File: src/rtl/rgb_pwm_pkg.sv
// Shared constants, FSM encoding and the gamma curve for the RGB PWM fader.
package rgb_pwm_pkg;

  localparam int R = 0;
  localparam int G = 1;
  localparam int B = 2;

  typedef enum logic {
    IDLE = 1'b0,
    FADE = 1'b1
  } state_e;

  // Square-law brightness curve: (x*(x+1)) >> n at double width, so full scale maps to full scale.
  function automatic logic [31:0] gamma_map(input logic [15:0] x, input int unsigned n);
    logic [31:0] prod;
    prod = 32'(x) * (32'(x) + 32'd1);
    return prod >> n;
  endfunction

endpackage

File: src/rtl/pwm_chan.sv
// One colour channel: current/target duty, step-toward logic, period shadow and registered PWM bit.
// RGB_PWM_GAMMA_EN selects a gamma-corrected shadow instead of the raw duty.
module pwm_chan
  import rgb_pwm_pkg::*;
#(
  parameter int PWM_BITS = 8
) (
  input  logic                clk,
  input  logic                rst,
  input  logic [PWM_BITS-1:0] cnt,
  input  logic                load,
  input  logic                set_cur,
  input  logic                set_tgt,
  input  logic                step,
  input  logic [PWM_BITS-1:0] cmd_duty,
  output logic                at_tgt,
  output logic                pwm
);

  logic [PWM_BITS-1:0] cur_q, cur_d;
  logic [PWM_BITS-1:0] tgt_q, tgt_d;
  logic [PWM_BITS-1:0] shadow_q, shadow_d;
  logic                pwm_q, pwm_d;

`ifdef RGB_PWM_GAMMA_EN
  // The curve is registered a cycle ahead so the shadow still loads on the same count.
  logic [PWM_BITS-1:0] gamma_q, gamma_d;

  always_comb begin
    gamma_d = PWM_BITS'(gamma_map(16'(cur_q), PWM_BITS));
  end

  always_ff @(posedge clk or posedge rst) begin
    if (rst) begin
      gamma_q <= '0;
    end else begin
      gamma_q <= gamma_d;
    end
  end
`endif

  always_comb begin
    cur_d = cur_q;
    if (set_cur) begin
      cur_d = cmd_duty;
    end else if (step && (cur_q < tgt_q)) begin
      cur_d = cur_q + 1'b1;
    end else if (step && (cur_q > tgt_q)) begin
      cur_d = cur_q - 1'b1;
    end
  end

  always_comb begin
    tgt_d = set_tgt ? cmd_duty : tgt_q;
  end

  always_comb begin
    shadow_d = shadow_q;
    if (load) begin
`ifdef RGB_PWM_GAMMA_EN
      shadow_d = gamma_q;
`else
      shadow_d = cur_q;
`endif
    end
  end

  always_comb begin
    pwm_d = (cnt < shadow_q);
  end

  always_ff @(posedge clk or posedge rst) begin
    if (rst) begin
      cur_q    <= '0;
      tgt_q    <= '0;
      shadow_q <= '0;
      pwm_q    <= 1'b0;
    end else begin
      cur_q    <= cur_d;
      tgt_q    <= tgt_d;
      shadow_q <= shadow_d;
      pwm_q    <= pwm_d;
    end
  end

  assign at_tgt = (cur_q == tgt_q);
  assign pwm    = pwm_q;

endmodule

File: src/rtl/rgb_pwm_fader.sv
// Colour command front end for the iCE40 RGB driver: shared period counter, ramp divider and fade FSM.
// Define RGB_PWM_GAMMA_EN to gamma-correct each channel's duty before it reaches the PWM compare.
module rgb_pwm_fader
  import rgb_pwm_pkg::*;
#(
  parameter int PWM_BITS = 8,
  parameter int RAMP_DIV = 32000
) (
  input  logic                clk,
  input  logic                rst,
  input  logic                cmd_valid,
  output logic                cmd_ready,
  input  logic [PWM_BITS-1:0] cmd_r,
  input  logic [PWM_BITS-1:0] cmd_g,
  input  logic [PWM_BITS-1:0] cmd_b,
  input  logic                cmd_fade,
  output logic [2:0]          pwm,
  output logic                busy
);

  localparam int DIV_W = (RAMP_DIV > 1) ? $clog2(RAMP_DIV) : 1;
  localparam logic [PWM_BITS-1:0] CNT_LAST = PWM_BITS'((1 << PWM_BITS) - 2);
  localparam logic [DIV_W-1:0]    DIV_LAST = DIV_W'(RAMP_DIV - 1);

  logic [PWM_BITS-1:0] cnt_q, cnt_d;
  logic [DIV_W-1:0]    div_q, div_d;
  state_e              state_q, state_d;

  logic                load;
  logic                set_cur;
  logic                set_tgt;
  logic                step;
  logic [2:0]          at_tgt;
  logic [PWM_BITS-1:0] cmd_duty [3];

  assign cmd_duty[R] = cmd_r;
  assign cmd_duty[G] = cmd_g;
  assign cmd_duty[B] = cmd_b;

  // Period is 2^N-1 so a duty of all-ones stays high for the whole period.
  always_comb begin
    cnt_d = (cnt_q == CNT_LAST) ? '0 : cnt_q + 1'b1;
    load  = (cnt_q == CNT_LAST);
  end

  always_comb begin
    state_d = state_q;
    div_d   = div_q;
    set_cur = 1'b0;
    set_tgt = 1'b0;
    step    = 1'b0;
    case (state_q)
      IDLE: begin
        if (cmd_valid && cmd_ready) begin
          set_tgt = 1'b1;
          if (cmd_fade) begin
            state_d = FADE;
            div_d   = '0;
          end else begin
            set_cur = 1'b1;
          end
        end
      end
      FADE: begin
        // Arrival is checked before stepping, so a fade ends one cycle after the last step.
        if (&at_tgt) begin
          state_d = IDLE;
        end else if (div_q == DIV_LAST) begin
          step  = 1'b1;
          div_d = '0;
        end else begin
          div_d = div_q + 1'b1;
        end
      end
      default: state_d = IDLE;
    endcase
  end

  always_ff @(posedge clk or posedge rst) begin
    if (rst) begin
      cnt_q   <= '0;
      div_q   <= '0;
      state_q <= IDLE;
    end else begin
      cnt_q   <= cnt_d;
      div_q   <= div_d;
      state_q <= state_d;
    end
  end

  assign cmd_ready = (state_q == IDLE) && !rst;
  assign busy      = (state_q == FADE);

  generate
    for (genvar gi = 0; gi < 3; gi++) begin : g_chan
      pwm_chan #(
        .PWM_BITS (PWM_BITS)
      ) u_chan (
        .clk      (clk),
        .rst      (rst),
        .cnt      (cnt_q),
        .load     (load),
        .set_cur  (set_cur),
        .set_tgt  (set_tgt),
        .step     (step),
        .cmd_duty (cmd_duty[gi]),
        .at_tgt   (at_tgt[gi]),
        .pwm      (pwm[gi])
      );
    end
  endgenerate

endmodule

File: config.mk
export PLATFORM = asap7
export DESIGN_NAME = rgb_pwm_fader
export DESIGN_NICKNAME = d
export VERILOG_FILES = /design/src/rtl/rgb_pwm_pkg.sv /design/src/rtl/pwm_chan.sv /design/src/rtl/rgb_pwm_fader.sv
export SDC_FILE = /design/constraint.sdc
export NUM_CORES = 1
export LEC_CHECK = 0
export BUFFER_PORTS_ARGS = -buffer_cell BUFx2_ASAP7_75t_R
export CAP_MARGIN = 10
export CORE_ASPECT_RATIO = 1.25
export CORE_MARGIN = 2
export CORE_UTILIZATION = 62
export CORNER = BC
export DETAILED_ROUTE_END_ITERATION = 8
export PLACE_DENSITY_LB_ADDON = 0.15
export SYNTH_ARGS = -nofsm -noshare
export SYNTH_HDL_FRONTEND = slang
export SYNTH_HIERARCHICAL = 1
export SYNTH_MINIMUM_KEEP_SIZE = 0
export SYNTH_SLANG_ARGS = --single-unit
File: constraint.sdc
# times in ps, capacitances in fF
create_clock -name clk -period 565 [get_ports clk]
set_input_delay 113 -clock clk [delete_from_list [all_inputs] [get_ports clk]]
set_output_delay 113 -clock clk [all_outputs]
set_load 1 [all_outputs]
-- Word level (Yosys, flattened, before mapping)
Index checks and enable logic that the tools add are counted.
- bitwise gates (word level): 1
- eq/ne operators: 8
- add/subtract/negate cells: 8
- reductions and logical operators: 14
- $lt $le $gt $ge: 9
- multiplexer cells: 27
- operators with widths (operator ; count):
    $mux W8 ; 10
    $mux W15 ; 4
    $lt A8 B8 Y1 ; 6
    $add A8 B1 Y8 const B ; 4
    $pmux W15 S2 ; 1
    $eq A8 B8 Y1 ; 3
    $gt A8 B8 Y1 ; 3
    $sub A8 B1 Y8 const B ; 3
    $add A15 B1 Y15 const B ; 1
    $eq A15 B15 Y1 const B ; 1
    $mux W1 ; 11
    $reduce_bool A3 Y1 ; 3
    $eq A8 B8 Y1 const B ; 1
    $logic_and A1 B1 Y1 ; 8
    $ne A2 B2 Y1 const B ; 3
    $reduce_and A3 Y1 ; 2
    $pmux W1 S2 ; 1
    $logic_not A1 Y1 ; 1
    $not A1 Y1 ; 1
- register bits: 99
- input port bits: 28
- output and inout bits: 5

-- Logic depth before layout (Yosys ltp)
Gate-level depths: netlist of run 1.
- word-level depth: 8
- mapped depth: 19
- gate-level depth less buffers: 17

-- By module
Netlist of run 1, hierarchy kept.
- modules (own cells, without submodules) (module ; times used ; cells each ; sequential area each (µm²) ; area each (µm²)):
    pwm_chan ; 3 ; 183 ; 9.477 ; 25.530
    rgb_pwm_fader ; 1 ; 126 ; 9.098 ; 18.400

-- Worst setup path before layout of run 1
Ideal clock, no wire load.
- path type: reg-to-reg
- from: register g_chan[0].u_chan.cur_q[1]
- to: register g_chan[0].u_chan.cur_q[6]
- arrival time: 408.8 ps
- setup slack: 141.4 ps
- clock period less this slack: 423.6 ps
- cell stages (with the launch flop): 19
- required time: 550.2 ps
- cells stage by stage: DFFASRHQNx1 -> INVx1 -> OR2x4 -> AND4x2 -> NAND2x1 -> INVx1 -> AO31x2 -> NOR2x1 -> INVx1 -> AO21x1 -> AOI211x1 -> BUFx6f -> FAx1 -> INVx1 -> OR5x1 -> INVx1 -> AO21x2 -> XNOR2x1 -> AO222x2
- word-level cells in the longest chain between the ends: 7
- elaborated cells on any way between the ends: 14
- classes of those cells: add/sub (2); order compare (2); eq/ne (1); mux (5); reduce/logical (4)
- ends and longest elaborated chain (item ; RTL line ; text):
    start, declared ; pwm_chan.sv:20 ; logic [PWM_BITS-1:0] cur_q, cur_d;
    start signal, assigned ; pwm_chan.sv:79 ; cur_q <= cur_d;
    $eq A8 B8 Y1 (*) ; pwm_chan.sv:86 ; assign at_tgt = (cur_q == tgt_q);
    named net at_tgt[0] ; rgb_pwm_fader.sv:33 ; logic [2:0] at_tgt;
    $reduce_and A3 Y1 (*) ; rgb_pwm_fader.sv:66 ; if (&at_tgt) begin
    $mux W1 (*) ; rgb_pwm_fader.sv:66 ;
    $mux W1 (*) ; rgb_pwm_fader.sv:52 ; case (state_q)
    named net step ; rgb_pwm_fader.sv:32 ; logic step;
    $logic_and A1 B1 Y1 ; pwm_chan.sv:46 ; end else if (step && (cur_q < tgt_q)) begin
    $mux W8 ; pwm_chan.sv:46 ;
    $mux W8 ; pwm_chan.sv:44 ; if (set_cur) begin
Mark *: on every way through the listed nets, which the timed path passes. The rest lies on a longest branch. The select of a mux whose other input is x is not followed.
A chain may end at the register's enable or synchronous reset.

-- Worst setup path after layout of run 1
- from: register g_chan[0].u_chan.cur_q[1]
- to: register g_chan[1].u_chan.cur_q[6]
- word-level cells in the longest chain between the ends: 7
- elaborated cells on any way between the ends: 9
- classes of those cells: eq/ne (1); mux (4); reduce/logical (4)
- ends and longest elaborated chain (item ; RTL line):
    $eq A8 B8 Y1 (*) ; pwm_chan.sv:86
    named net at_tgt[0] ; rgb_pwm_fader.sv:33
    $reduce_and A3 Y1 (*) ; rgb_pwm_fader.sv:66
    $mux W1 (*) ; rgb_pwm_fader.sv:66
    $mux W1 (*) ; rgb_pwm_fader.sv:52
    named net step ; rgb_pwm_fader.sv:32
    $logic_and A1 B1 Y1 ; pwm_chan.sv:46
    $mux W8 ; pwm_chan.sv:46
    $mux W8 ; pwm_chan.sv:44
    end signal, assigned ; pwm_chan.sv:79
    end, declared ; pwm_chan.sv:20
Mark *: on every way through the listed nets, which the timed path passes. The rest lies on a longest branch.

==> results of run 1 <==
==> layer usage <==
layer | track usage, % | share of wire (%) | vias to the layer above
M7 | 0 | 0 | -
M6 | 0 | 0 | 0
M5 | 2.04 | 2.5 | 0
M4 | 1.73 | 8.6 | 39
M3 | 16.2 | 54 | 316
M2 | 16.4 | 35 | 3485
M1 | - | - | 2307
==> power by group <==
part           internal [mW]  total (mW)  switching (mW)
Clock                 0.0601       0.150          0.0895
Combinational        0.00355      0.0175          0.0139
Sequential             0.167       0.167               0
Total                  0.231       0.335           0.103
==> layout make-up <==
| class | instances | area share, % |
|---|---|---|
| Clock inverter | 4 | 0.283 |
| Tap cell | 100 | 2.83 |
| Multi-Input combinational cell | 444 | 48.0 |
| Sequential cell | 99 | 36.5 |
| Clock buffer | 12 | 1.30 |
| Timing Repair Buffer | 37 | 2.69 |
| Tie cell | 99 | 4.21 |
| Inverter | 96 | 4.17 |
==> flip-flops by register name, summed over array words and instances (netlist names) <==
signal,flops
busy,1
cnt_q,8
div_q,15
g_chan.u_chan/cur_q,24
g_chan.u_chan/pwm,3
g_chan.u_chan/shadow_q,24
g_chan.u_chan/tgt_q,24
==> synthesized netlist by cell type, types with 4 or more instances <==
cell                     count  area [um2]
OA21x2_ASAP7_75t_R          60        6.12
NAND2x1_ASAP7_75t_R         66        5.77
TIEHIx1_ASAP7_75t_R          4       0.175
NOR2x2_ASAP7_75t_R           6       0.875
AND2x2_ASAP7_75t_R          38        3.32
OR5x1_ASAP7_75t_R            7       0.816
AO22x1_ASAP7_75t_R          12        1.57
XNOR2x1_ASAP7_75t_R         33        5.77
OR4x1_ASAP7_75t_R            6       0.612
AO21x1_ASAP7_75t_R          23        2.01
DFFASRHQNx1_ASAP7_75t_R     99        37.5
OAI21x1_ASAP7_75t_R         10        1.17
OR2x2_ASAP7_75t_R           18        1.57
AND3x1_ASAP7_75t_R          23        2.01
XOR2x2_ASAP7_75t_R           4       0.642
AO222x2_ASAP7_75t_R          6        1.05
OA211x2_ASAP7_75t_R          6       0.700
BUFx6f_ASAP7_75t_R          15        2.19
AND4x1_ASAP7_75t_R           7       0.714
AND5x1_ASAP7_75t_R           7       0.816
BUFx2_ASAP7_75t_R           11       0.802
AND4x2_ASAP7_75t_R           9        1.05
AO21x2_ASAP7_75t_R           6       0.612
INVx2_ASAP7_75t_R            6       0.350
XNOR2x2_ASAP7_75t_R         19        3.05
OR3x1_ASAP7_75t_R           22        1.92
NOR2x1_ASAP7_75t_R          18        1.57
INVx1_ASAP7_75t_R           90        3.94
MAJx2_ASAP7_75t_R           12        1.57
==> how the worst max path moves through the flow <==
stage	start	endpoint	slack (ps)	depth (start not counted)
2_1_floorplan	g_chan[0].u_chan/cur_q[1]	g_chan[0].u_chan/cur_q[6]	141	18
3_3_place_gp	g_chan[0].u_chan/cur_q[1]	g_chan[1].u_chan/cur_q[6]	118	18
3_5_place_dp	g_chan[1].u_chan/cur_q[1]	g_chan[1].u_chan/cur_q[6]	106	18
4_1_cts	g_chan[0].u_chan/cur_q[1]	g_chan[1].u_chan/cur_q[6]	103	18
5_1_grt	g_chan[1].u_chan/cur_q[1]	g_chan[1].u_chan/cur_q[6]	84	18
6_report	g_chan[0].u_chan/cur_q[1]	g_chan[1].u_chan/cur_q[6]	99	18
==> per-stage QoR <==
step | hold slack [ps] | setup slack [ps] | cells | instance area (um2) | util [%]
floorplan | 45.5 | 141 | 770 | 99.1 | -
global placement | 47.8 | 118 | 875 | 101 | 68.1
detailed placement | 48.1 | 106 | 875 | 101 | 68.1
CTS | 48.3 | 103 | 891 | 103 | 69.2
global route | 50.2 | 83.7 | 891 | 103 | 69.2
finish | 48.7 | 99.0 | 891 | 103 | 69.2
==> placed cells by master (no fill, tap or decap), drive strengths merged <==
cell / instances
AND4: 16
BUF: 49
NOR2: 24
XNOR2: 52
OR5: 7
OR4: 6
NAND2: 66
AO22: 13
AO211: 3
AOI211: 3
AND5: 7
OAI21: 10
AO222: 6
MAJ: 12
AO21: 29
AO221: 3
INV: 100
DFFASRHQN: 99
AO31: 1
AO32: 3
TIEHI: 99
FA: 3
AND2: 38
OA21: 60
AND3: 23
OR2: 21
OA22: 3
OA211: 6
OR3: 25
XOR2: 4
==> cells by family (layout without fill, tap and decap cells) <==
kind of cell             Yosys count  count (layout)  share of synthesized area (%)
AO/OA/AOI/OAI                    140             140                           16.9
XOR/XNOR                          56              56                           9.96
adder cells (fa/ha/maj)           15              15                           2.30
buffers and inverters            128             149                           8.26
flip-flops                        99              99                           39.5
other                              4              99                          0.184
AND/OR/NAND/NOR                  233             233                           22.9
==> worst reg2reg max path, stage by stage, from the launching register on <==
cell	delay (ps)
DFFASRHQNx1_ASAP7_75t_R	65
INVx1_ASAP7_75t_R	27
OR2x4_ASAP7_75t_R	27
AND4x2_ASAP7_75t_R	26
NAND2x1_ASAP7_75t_R	12
INVx1_ASAP7_75t_R	15
AO31x2_ASAP7_75t_R	29
NOR2x1_ASAP7_75t_R	38
INVx1_ASAP7_75t_R	17
AO21x1_ASAP7_75t_R	15
AOI211x1_ASAP7_75t_R	8
BUFx3_ASAP7_75t_R	29
FAx1_ASAP7_75t_R	40
INVx1_ASAP7_75t_R	14
OR5x1_ASAP7_75t_R	34
INVx1_ASAP7_75t_R	7
AO21x2_ASAP7_75t_R	16
XNOR2x1_ASAP7_75t_R	16
AO222x2_ASAP7_75t_R	20
==> parameters.txt, run 1 <==
Parameter                              Value

Worst setup path
  Critical path class ... reg -> reg
  Launching point of the worst reg2reg path ... g_chan[0].u_chan/cur_q[1]
  Data required time of the worst path ... 602 ps
  CP delay by family, top ... simple AND/OR/NAND/NOR gates
  Critical-path maximum fanout ... 14
  Worst R2R End ... g_chan[1].u_chan/cur_q[6]
  Maximum cell stage delay along the critical path ... 65 ps
  Count of cells along the worst register-to-register path ... 18
  CP Cell Sequence ... INVx1 > OR2x4 > AND4x2 > NAND2x1 > INVx1 > AO31x2 > NOR2x1 > INVx1 > AO21x1 > AOI211x1 > BUFx3 > FAx1 > INVx1 > OR5x1 > INVx1 > AO21x2 > XNOR2x1 > AO222x2
  Critical-path top delay cell ... DFFASRHQNx1_ASAP7_75t_R
  Worst path arrival time ... 503 ps
  Library cell appearing most often on the critical path ... INVx1_ASAP7_75t_R
  Worst path bufs/invs ... 6
  Launching element type of the critical path ... flop
  Worst reg2reg setup slack ... 99 ps
  Endpoint class of the critical path ... flop

Die
  Die Outline Area ... 269 um2
  Die boundary width ... 15.1 um
  I/O pin total ... 33
  Initial core utilization ... 63.9%
  Total core area ... 149 um2
  Die span in y ... 17.8 um
  Standard-cell row count ... 50

Global routing
  Vias in the first global route ... 5683
  Global-route wire length before repair ... 2700 um
  Grt total ovfl ... 0
  Total global routing track utilization ... 7.51%
  Largest net degree at the start of global routing ... 31

Logic synthesis
  Synthesized cell area ... 95.0 um2
  Average cell area after synthesis ... 0.141 um2
  Synthesis-stage register bit count ... 99
  Count of mapped cells out of synthesis ... 675
  Share of the yosys chip area belonging to registers ... 39.5%
  Number of library cell types mapped by synthesis ... 41
  Count of yosys warnings during synthesis ... 35
  Most used flip-flop cell after synthesis ... DFFASRHQNx1_ASAP7_75t_R
  Async set or reset register ratio after synthesis ... 100%

Pwr
  Pwr/cell area ... 3250 nW/um2
  Design Power ... 335 uW
  Leakage power total ... 62.0 nW
  Peak supply drop ... 2170 uV

Min path
  Hold depth ... 1
  Hold-critical path endpoint ... div_q[0]
  Hold wc startpoint ... div_q[0]
  Hold Path Class ... reg -> reg

STA
  Sum Neg Setup Slack ... 0 ps
  Time the final worst path needs with I/O delays and setup ... 466 ps
  Finish-stage setup viols ... 0
  Headroom to the max-slew limit ... 45.5%
  Unrepaired setup endpoints after global routing ... no
  Worst-Margin Slew ... 174 ps
  Hold Vio Cnt, Final ... 0
  Count of pins over their slew limit ... 0
  Worst Clk Skew ... 3.28 ps
  Maximum operating frequency ... 2.15 GHz
  Final clock period utilization by the worst path ... 82.5%

Final layout
  Antenna diode count ... 0
  Ratio of cells with drive above 1 in the final layout ... 32.5%
  Area occupied by multi-input gates ... 49.4 um2
  Sequential standard cell area ... 37.5 um2
  # nets final ... 817
  Area growth from synthesis to final layout ... 8.33%
  Number of fill cells in the layout ... 833

Routing
  Via density ... 6.90
  M2 layer wirelength in the final routing ... 572 um
  Number of iterations in the first detailed-routing pass ... 4
  Detail Route Antenna Nets ... 0
  Routed wirelength normalized by instance count ... 1.84 um
  Routed length on M4 ... 141 um
  Total number of vias ... 6147
  Aggregate routed wire length ... 1640 um
  Initial detailed-routing violation count ... 181
  Number of design rule violations left after detail routing ... 0
  M3 wire length ... 880 um

Clocking
  Clock-pin transition on the worst setup and hold timing paths ... 21 ps
  CTS HTree Levels ... 3
  CTS tree ... done
  Number of buffers between clock root and the deepest sink ... 2
  Skew-Pair Late Insertion Delay ... 50 ps
  Total of cells resized after clock tree synthesis ... 0
  Post-CTS Setup Bufs ... 0
  Root Buffer ... BUFx4_ASAP7_75t_R
  Number of hold buffers added after cts ... 0
  Clk sinks ... 99
  Number of buffers added by the clock tree synthesis step ... 9

Run status
  Result of the run ... finished clean

Placement
  HPWL after DPL ... 1220 um
  Final weighted congestion in routability-driven placement ... 0.556
  Number of buffers inserted by port buffering ... 32

Job
  Max Cap Violations ... 0
Power figures use the tool's default switching activity.
==> inputs of run 2 (changes only) <==
--- a/config.mk
+++ b/config.mk
@@ -5,11 +5,12 @@
 export SDC_FILE = /design/constraint.sdc
 export NUM_CORES = 1
 export LEC_CHECK = 0
+export ABC_AREA = 1
 export BUFFER_PORTS_ARGS = -buffer_cell BUFx2_ASAP7_75t_R
 export CAP_MARGIN = 10
 export CORE_ASPECT_RATIO = 1.25
 export CORE_MARGIN = 2
-export CORE_UTILIZATION = 62
+export CORE_UTILIZATION = 57
 export CORNER = BC
 export DETAILED_ROUTE_END_ITERATION = 8
 export PLACE_DENSITY_LB_ADDON = 0.15
==> constraint.sdc (replaced) <==
# times in ps, capacitances in fF
create_clock -name clk -period 390 [get_ports clk]
set_input_delay 78 -clock clk [delete_from_list [all_inputs] [get_ports clk]]
set_output_delay 78 -clock clk [all_outputs]
set_load 1 [all_outputs]
==> run 2 against run 1 <==
  * Non-clock buffer count up 29
  * Worst hold slack worse by 11 ps
  * Utilization down 3.8 points
  * Power up 130%
  * Critical endpoint is now g_chan[0].u_chan/cur_q[6]
  * Sequential share of layout area down 5.6 points
  * Largest power group unchanged
  * Die area up 19%
==> parameters.txt, run 2 <==
Parameter                              Value

Pwr
  Switching share of power ... 36.9%
  Part of the total power dissipated in combinational logic ... 26.8%
  Clock Power Share ... 28.5%
  Net Switching ... 287 uW
  Leakage power total ... 69.7 nW
  Int Power ... 490 uW
  Sequential fraction of design power ... 44.6%
  Design Power ... 777 uW
  Pwr/cell area ... 6390 nW/um2
  Peak supply drop ... 2520 uV

Die
  Standard-cell row count ... 56
  Initial core utilization ... 58.8%
  Die boundary width ... 16.4 um
  Total core area ... 186 um2
  Die Outline Area ... 320 um2
  Die span in y ... 19.5 um
  I/O pin total ... 33

Worst setup path
  Worst R2R End ... g_chan[0].u_chan/cur_q[6]
  Critical-path maximum fanout ... 7
  Endpoint class of the critical path ... flop
  Critical path class ... reg -> reg
  Count of cells along the worst register-to-register path ... 20
  Launching point of the worst reg2reg path ... g_chan[2].u_chan/tgt_q[1]
  Launching element type of the critical path ... flop
  Worst reg2reg setup slack ... 16 ps
  Data required time of the worst path ... 427 ps
  Worst path arrival time ... 411 ps

STA
  Unrepaired setup endpoints after global routing ... no
  Headroom to the max-slew limit ... 50.2%
  Worst Clk Skew ... 3.54 ps
  Hold Vio Cnt, Final ... 0
  Sum Neg Setup Slack ... 0 ps
  Maximum operating frequency ... 2.67 GHz
  Worst-Margin Slew ... 159 ps
  Count of pins over their slew limit ... 0
  Final clock period utilization by the worst path ... 96.0%
  Time the final worst path needs with I/O delays and setup ... 374 ps
  Finish-stage setup viols ... 0

Logic synthesis
  Cells taking the most area after synthesis ... DFFASRHQNx1_ASAP7_75t_R 34%, NOR2x1_ASAP7_75t_R 9.7%, NAND2x1_ASAP7_75t_R 6.6%
  Largest family of logic cells by synthesized area ... simple AND/OR/NAND/NOR gates
  Average cell area after synthesis ... 0.133 um2
  Most instantiated cells after synthesis ... 121 x NOR2x1_ASAP7_75t_R, 101 x INVx1_ASAP7_75t_R, 99 x DFFASRHQNx1_ASAP7_75t_R
  Number of library cell types mapped by synthesis ... 34
  Async set or reset register ratio after synthesis ... 100%
  Leading area contributor after synthesis ... DFFASRHQNx1_ASAP7_75t_R
  Synthesis-stage register bit count ... 99
  Share of Yosys cell area claimed by the top area cell type ... 34.3%
  Compound-cell area share of the yosys netlist ... 21.4%
  Synthesized cell area ... 109 um2
  Basic-gate share of the synthesized area counting and, or, nand and nor cells ... 27.8%
  Count of yosys warnings during synthesis ... 35
  Area share of fa/ha/maj cells after synthesis ... 1.28%
  Share of the yosys chip area belonging to registers ... 34.3%
  Count leader, synth ... NOR2x1_ASAP7_75t_R
  Xor and xnor area share after synthesis ... 7.93%
  Count of mapped cells out of synthesis ... 823
  Most used flip-flop cell after synthesis ... DFFASRHQNx1_ASAP7_75t_R

Routing
  Detail Route Antenna Nets ... 0
  Aggregate routed wire length ... 1980 um
  Total number of vias ... 7193
  Routed wirelength normalized by instance count ... 1.82 um
  Number of iterations in the first detailed-routing pass ... 4
  Via density ... 6.61
  Initial detailed-routing violation count ... 198
  Number of design rule violations left after detail routing ... 0

Clocking
  Number of hold buffers added after cts ... 0
  Clock-pin transition on the worst setup and hold timing paths ... 23 ps
  Number of buffers added by the clock tree synthesis step ... 9
  CTS HTree Levels ... 3
  CTS tree ... done
  Number of buffers between clock root and the deepest sink ... 2
  Root Buffer ... BUFx4_ASAP7_75t_R
  Skew-Pair Late Insertion Delay ... 50 ps
  Clk sinks ... 99

Final layout
  Antenna diode count ... 0
  Ratio of cells with drive above 1 in the final layout ... 21.8%
  Area growth from synthesis to final layout ... 11.2%
  Finished Cell Area ... 122 um2
  Most frequent standard cell in the layout excluding fill and tap cells ... NOR2x1_ASAP7_75t_R
  Commonest non-fill, non-tap cells in the layout ... 121 x NOR2x1_ASAP7_75t_R, 101 x INVx1_ASAP7_75t_R, 99 x DFFASRHQNx1_ASAP7_75t_R, 99 x TIEHIx1_ASAP7_75t_R, 82 x NAND2x1_ASAP7_75t_R
  Largest registers ... g_chan.u_chan/cur_q x24, g_chan.u_chan/shadow_q x24, g_chan.u_chan/tgt_q x24
  # nets final ... 1002
  Number of fill cells in the layout ... 1028
  Number of cells in the finished layout apart from fillers ... 1088

Min path
  Hold-critical path endpoint ... g_chan[2].u_chan/tgt_q[3]
  Hold wc startpoint ... cmd_b[3]
  Hold depth ... 2
  Hold Path Class ... in -> reg

Placement
  Dpl cells ... 1071
  Area of placed instances ... 120 um2
  Number of buffers inserted by port buffering ... 32
  Final weighted congestion in routability-driven placement ... 0.559
  HPWL after DPL ... 1560 um

Global routing
  Total global routing track utilization ... 7.73%
  Vias in the first global route ... 7039
  Grt total ovfl ... 0
  Global-route wire length before repair ... 3290 um
  Largest net degree at the start of global routing ... 41

Job
  Max Cap Violations ... 0

Run status
  Result of the run ... finished clean
run 2: cell types whose count changed after synthesis, sizes merged, moves of 16 or more:
cell   previous run  this run
AOI21             0        36
INV              96       118
OR2              21         4
OR3              25         0
XOR2              4        32
NOR2             24       128
OAI21            10        56
NAND2            66       100
AO21             29        68
NAND3             0        22
AND4             16         0
XNOR2            52        21
OA21             60         6
run 2: kinds of logic after synthesis:
| group | Yosys count |
|---|---|
| xor+xnor | 53 |
| fa+ha+maj | 9 |
| other cells | 4 |
| simple gates | 308 |
| compound gates | 208 |
| flops | 99 |
| buf+inv | 142 |
run 2: worst max-delay path by stage:
stage,cells after the start,end,from
2_1_floorplan,20,g_chan[0].u_chan/cur_q[6],g_chan[0].u_chan/cur_q[1]
3_3_place_gp,19,g_chan[1].u_chan/cur_q[6],g_chan[1].u_chan/tgt_q[3]
5_1_grt,20,g_chan[0].u_chan/cur_q[6],g_chan[1].u_chan/tgt_q[0]
6_report,20,g_chan[0].u_chan/cur_q[6],g_chan[2].u_chan/tgt_q[1]
4_1_cts,19,g_chan[1].u_chan/cur_q[6],g_chan[1].u_chan/tgt_q[3]
3_5_place_dp,20,g_chan[1].u_chan/cur_q[6],g_chan[0].u_chan/tgt_q[0]
run 2: power groups by stage:
stage          Sequential [mW]  Combinational, mW  Clock (mW)
6_report                 0.347              0.208       0.222
5_1_grt                  0.349              0.218       0.235
4_1_cts                  0.347              0.208       0.224
3_5_place_dp             0.356              0.208           0
3_3_place_gp             0.355              0.205           0
2_1_floorplan            0.348              0.191           0
run 2: cell type report:
type / instances / area [um2] / area share [%]
Inverter: 118 / 5.54 / 4.55
Timing Repair Buffer: 66 / 5.42 / 4.46
Clock buffer: 13 / 1.41 / 1.16
Multi-Input combinational cell: 578 / 63.9 / 52.5
Tap cell: 112 / 3.27 / 2.68
Clock inverter: 3 / 0.262 / 0.216
Tie cell: 99 / 4.33 / 3.56
Sequential cell: 99 / 37.5 / 30.8
run 2: worst max-delay path, cell delays in order (launching register included):
cell                     delay [ps]
DFFASRHQNx1_ASAP7_75t_R          56
INVx1_ASAP7_75t_R                18
NAND2x1_ASAP7_75t_R              12
AND3x1_ASAP7_75t_R               14
OA211x2_ASAP7_75t_R              26
AND2x2_ASAP7_75t_R               16
INVx1_ASAP7_75t_R                 7
OAI21x1_ASAP7_75t_R               9
NOR2x1_ASAP7_75t_R               16
INVx1_ASAP7_75t_R                14
AOI21x1_ASAP7_75t_R              13
OAI21x1_ASAP7_75t_R              11
AOI21x1_ASAP7_75t_R              16
NAND2x2_ASAP7_75t_R              17
INVx3_ASAP7_75t_R                13
FAx1_ASAP7_75t_R                 24
NAND3x1_ASAP7_75t_R              26
NOR2x1_ASAP7_75t_R               17
OAI21x1_ASAP7_75t_R              12
NAND2x1_ASAP7_75t_R               8
OAI21x1_ASAP7_75t_R               9
run 2: timing repair:
item / in CTS / in global routing
gates resized for setup: 0 / 0
setup buffers: 0 / 1
endpoints found under the setup margin: 0 / 1
run 2: stage by stage:
stage | setup WS, ps | util (%) | hold slack, ps
floorplan | 7.61 | - | 40.0
global placement | 23.1 | 64.4 | 41.1
detailed placement | 12.4 | 64.4 | 42.5
CTS | 7.96 | 65.3 | 36.4
global route | 2.73 | 65.4 | 34.8
finish | 15.6 | 65.4 | 38.2
run 2: metal layers:
layer  track usage, %  routed length (um)  vias up
M7                  0                   0        -
M6                  0                   0        0
M5               2.22                  56        0
M4               1.20                 133       43
M3               17.1                1070      313
M2               16.8                 715     4021
M1                  -                   -     2816
==> inputs of run 3 (changes only) <==
--- a/config.mk
+++ b/config.mk
@@ -7,10 +7,10 @@
 export LEC_CHECK = 0
 export ABC_AREA = 1
 export BUFFER_PORTS_ARGS = -buffer_cell BUFx2_ASAP7_75t_R
-export CAP_MARGIN = 10
+export CAP_MARGIN = 25
 export CORE_ASPECT_RATIO = 1.25
 export CORE_MARGIN = 2
-export CORE_UTILIZATION = 57
+export CORE_UTILIZATION = 68
 export CORNER = BC
 export DETAILED_ROUTE_END_ITERATION = 8
 export PLACE_DENSITY_LB_ADDON = 0.15
==> constraint.sdc (replaced) <==
# times in ps, capacitances in fF
create_clock -name clk -period 438 [get_ports clk]
set_input_delay 87.6 -clock clk [delete_from_list [all_inputs] [get_ports clk]]
set_output_delay 87.6 -clock clk [all_outputs]
set_load 1 [all_outputs]
==> run 3 against run 2 <==
  * First-iteration DRC count is 23% lower
  * Worst hold slack gained 1.8 ps
  * Clock-buffer cell count unchanged
  * Worst setup slack gained 13 ps
  * Combinational power down 13%
  * Non-clock buffer count down 20
  * Maximum frequency fell by 8.5%
  * Critical endpoint is now g_chan[1].u_chan/cur_q[6]
  * Utilization rose by 12 points
  * Final cell count is 2.8% lower
  * Die area decreased by 13%
  * Largest power group unchanged
==> parameters.txt, run 3 (synthesized netlist as in run 2, its figures left out) <==
Parameter                              Value

STA
  Count of pins over their slew limit ... 0
  Hold Vio Cnt, Final ... 0
  Worst-Margin Slew ... 159 ps
  Sum Neg Setup Slack ... 0 ps
  Unrepaired setup endpoints after global routing ... no
  Headroom to the max-slew limit ... 50.3%
  Maximum operating frequency ... 2.45 GHz
  Worst Clk Skew ... 3.80 ps
  Final clock period utilization by the worst path ... 93.4%
  Finish-stage setup viols ... 0
  Time the final worst path needs with I/O delays and setup ... 409 ps

Pwr
  Switching share of power ... 35.6%
  Int Power ... 458 uW
  Clock Power Share ... 30.7%
  Sequential fraction of design power ... 43.8%
  Design Power ... 711 uW
  Pwr/cell area ... 5930 nW/um2
  Net Switching ... 253 uW
  Part of the total power dissipated in combinational logic ... 25.5%
  Leakage power total ... 68.0 nW
  Peak supply drop ... 5120 uV

Placement
  HPWL after DPL ... 1570 um
  Final weighted congestion in routability-driven placement ... 0.550
  Number of buffers inserted by port buffering ... 32

Clocking
  Number of buffers added by the clock tree synthesis step ... 9
  Total of cells resized after clock tree synthesis ... 0
  Root Buffer ... BUFx4_ASAP7_75t_R
  Skew-Pair Late Insertion Delay ... 50 ps
  Number of buffers between clock root and the deepest sink ... 2
  Clock-pin transition on the worst setup and hold timing paths ... 22 ps
  CTS HTree Levels ... 3
  Number of hold buffers added after cts ... 0
  Post-CTS Setup Bufs ... 0
  Clk sinks ... 99
  CTS tree ... done

Routing
  Detail Route Antenna Nets ... 0
  M2 layer wirelength in the final routing ... 660 um
  M3 wire length ... 1080 um
  Routed length on M4 ... 185 um
  Highest metal layer with signal wires ... M5
  Routed wirelength normalized by instance count ... 1.87 um
  Number of iterations in the first detailed-routing pass ... 4
  Via density ... 6.88
  Number of design rule violations left after detail routing ... 0
  Initial detailed-routing violation count ... 152
  Total number of vias ... 7276
  Aggregate routed wire length ... 1980 um

Worst setup path
  Critical Path Stages ... 19
  Critical-path top delay cell ... DFFASRHQNx1_ASAP7_75t_R
  Data required time of the worst path ... 473 ps
  Count of cells along the worst register-to-register path ... 19
  Destination of the critical timing path ... g_chan[1].u_chan/cur_q[6]
  Worst path arrival time ... 444 ps
  Critical path class ... reg -> reg
  Launching element type of the critical path ... flop
  Library cell appearing most often on the critical path ... OAI21x1_ASAP7_75t_R
  Worst reg2reg setup slack ... 29 ps
  CP delay by family, top ... simple AND/OR/NAND/NOR gates
  Crit path from ... g_chan[0].u_chan/tgt_q[2]
  Maximum cell stage delay along the critical path ... 59 ps
  Worst path bufs/invs ... 2
  Critical-path maximum fanout ... 7
  Endpoint class of the critical path ... flop
  Launching point of the worst reg2reg path ... g_chan[0].u_chan/tgt_q[2]
  Worst R2R End ... g_chan[1].u_chan/cur_q[6]
  CP Cell Sequence ... XOR2x2 > NOR2x1 > OA211x2 > AND2x2 > NAND2x1 > OAI21x1 > NOR2x1 > INVx1 > AOI21x1 > OAI21x1 > AOI21x1 > NAND2x2 > INVx3 > FAx1 > NAND3x1 > NOR2x1 > OAI21x1 > NAND2x1 > OAI21x1

Global routing
  Total global routing track utilization ... 8.92%
  Largest net degree at the start of global routing ... 33
  Vias in the first global route ... 6887
  Global-route wire length before repair ... 3280 um
  Grt total ovfl ... 0

Die
  I/O pin total ... 33
  Die span in y ... 18.2 um
  Die Outline Area ... 279 um2
  Standard-cell row count ... 51
  Initial core utilization ... 70.4%
  Total core area ... 155 um2
  Die boundary width ... 15.3 um

Final layout
  Commonest non-fill, non-tap cells in the layout ... 121 x NOR2x1_ASAP7_75t_R, 101 x INVx1_ASAP7_75t_R, 99 x DFFASRHQNx1_ASAP7_75t_R, 99 x TIEHIx1_ASAP7_75t_R, 82 x NAND2x1_ASAP7_75t_R
  Sequential standard cell area ... 37.5 um2
  Most frequent standard cell in the layout excluding fill and tap cells ... NOR2x1_ASAP7_75t_R
  # nets final ... 982
  Area occupied by multi-input gates ... 63.9 um2
  Ratio of cells with drive above 1 in the final layout ... 20.1%
  Area growth from synthesis to final layout ... 9.50%
  Largest registers ... g_chan.u_chan/cur_q x24, g_chan.u_chan/shadow_q x24, g_chan.u_chan/tgt_q x24
  Antenna diode count ... 0
  Number of fill cells in the layout ... 834

Min path
  Hold Path Class ... reg -> reg

Run status
  Result of the run ... finished clean

Job
  Max Cap Violations ... 0
[run 3: cell types whose count changed in the layout (fill, tap and decap cells not counted), sizes merged]
cell and delta:
INV -1, BUF -20
[run 3: power by group through the flow]
| stage | combinational [mW] | sequential [mW] | clock, mW |
|---|---|---|---|
| floorplan | 0.170 | 0.310 | 0 |
| global placement | 0.176 | 0.319 | 0 |
| detailed placement | 0.180 | 0.320 | 0 |
| CTS | 0.181 | 0.312 | 0.218 |
| global route | 0.189 | 0.313 | 0.227 |
| finish | 0.181 | 0.312 | 0.218 |
[run 3: area by class of cell]
cell class | instances | area share, %
Inverter | 118 | 4.62
Clock inverter | 2 | 0.146
Tie cell | 99 | 3.61
Sequential cell | 99 | 31.3
Multi-Input combinational cell | 578 | 53.4
Tap cell | 102 | 2.48
Timing Repair Buffer | 46 | 3.02
Clock buffer | 13 | 1.45
[run 3: metrics by stage]
stage,cell area [um2],utilization (%),setup slack (ps),std cells,hold slack [ps]
finish,120,77.1,29.0,1057,40.0
global route,120,77.1,17.6,1057,40.1
CTS,120,77.1,32.0,1057,39.4
detailed placement,118,75.9,37.0,1042,41.3
global placement,118,75.9,46.5,1042,40.9
floorplan,114,-,55.6,918,40.0
[run 3: per-layer routing]
metal  up-vias  GRT usage [%]
M1        2775              -
M2        4042           19.2
M3         420           19.9
M4          39           1.66
M5           0           2.20
M6           0              0
M7           -              0
[run 3: worst register-to-register path, stage by stage (launching register included)]
cell	delay, ps
DFFASRHQNx1_ASAP7_75t_R	59
XOR2x2_ASAP7_75t_R	33
NOR2x1_ASAP7_75t_R	9
OA211x2_ASAP7_75t_R	30
AND2x2_ASAP7_75t_R	17
NAND2x1_ASAP7_75t_R	11
OAI21x1_ASAP7_75t_R	16
NOR2x1_ASAP7_75t_R	20
INVx1_ASAP7_75t_R	14
AOI21x1_ASAP7_75t_R	13
OAI21x1_ASAP7_75t_R	11
AOI21x1_ASAP7_75t_R	28
NAND2x2_ASAP7_75t_R	20
INVx3_ASAP7_75t_R	14
FAx1_ASAP7_75t_R	23
NAND3x1_ASAP7_75t_R	27
NOR2x1_ASAP7_75t_R	18
OAI21x1_ASAP7_75t_R	13
NAND2x1_ASAP7_75t_R	9
OAI21x1_ASAP7_75t_R	10
[run 3: how the worst min path moves through the flow]
stage,cells past startpoint,from,endpoint
global route,1,g_chan[0].u_chan/shadow_q[7],g_chan[0].u_chan/pwm
floorplan,1,g_chan[0].u_chan/shadow_q[7],g_chan[0].u_chan/pwm
finish,1,g_chan[0].u_chan/shadow_q[7],g_chan[0].u_chan/pwm
CTS,1,g_chan[2].u_chan/shadow_q[7],g_chan[2].u_chan/pwm
global placement,1,g_chan[0].u_chan/shadow_q[7],g_chan[0].u_chan/pwm
detailed placement,1,g_chan[0].u_chan/shadow_q[7],g_chan[0].u_chan/pwm
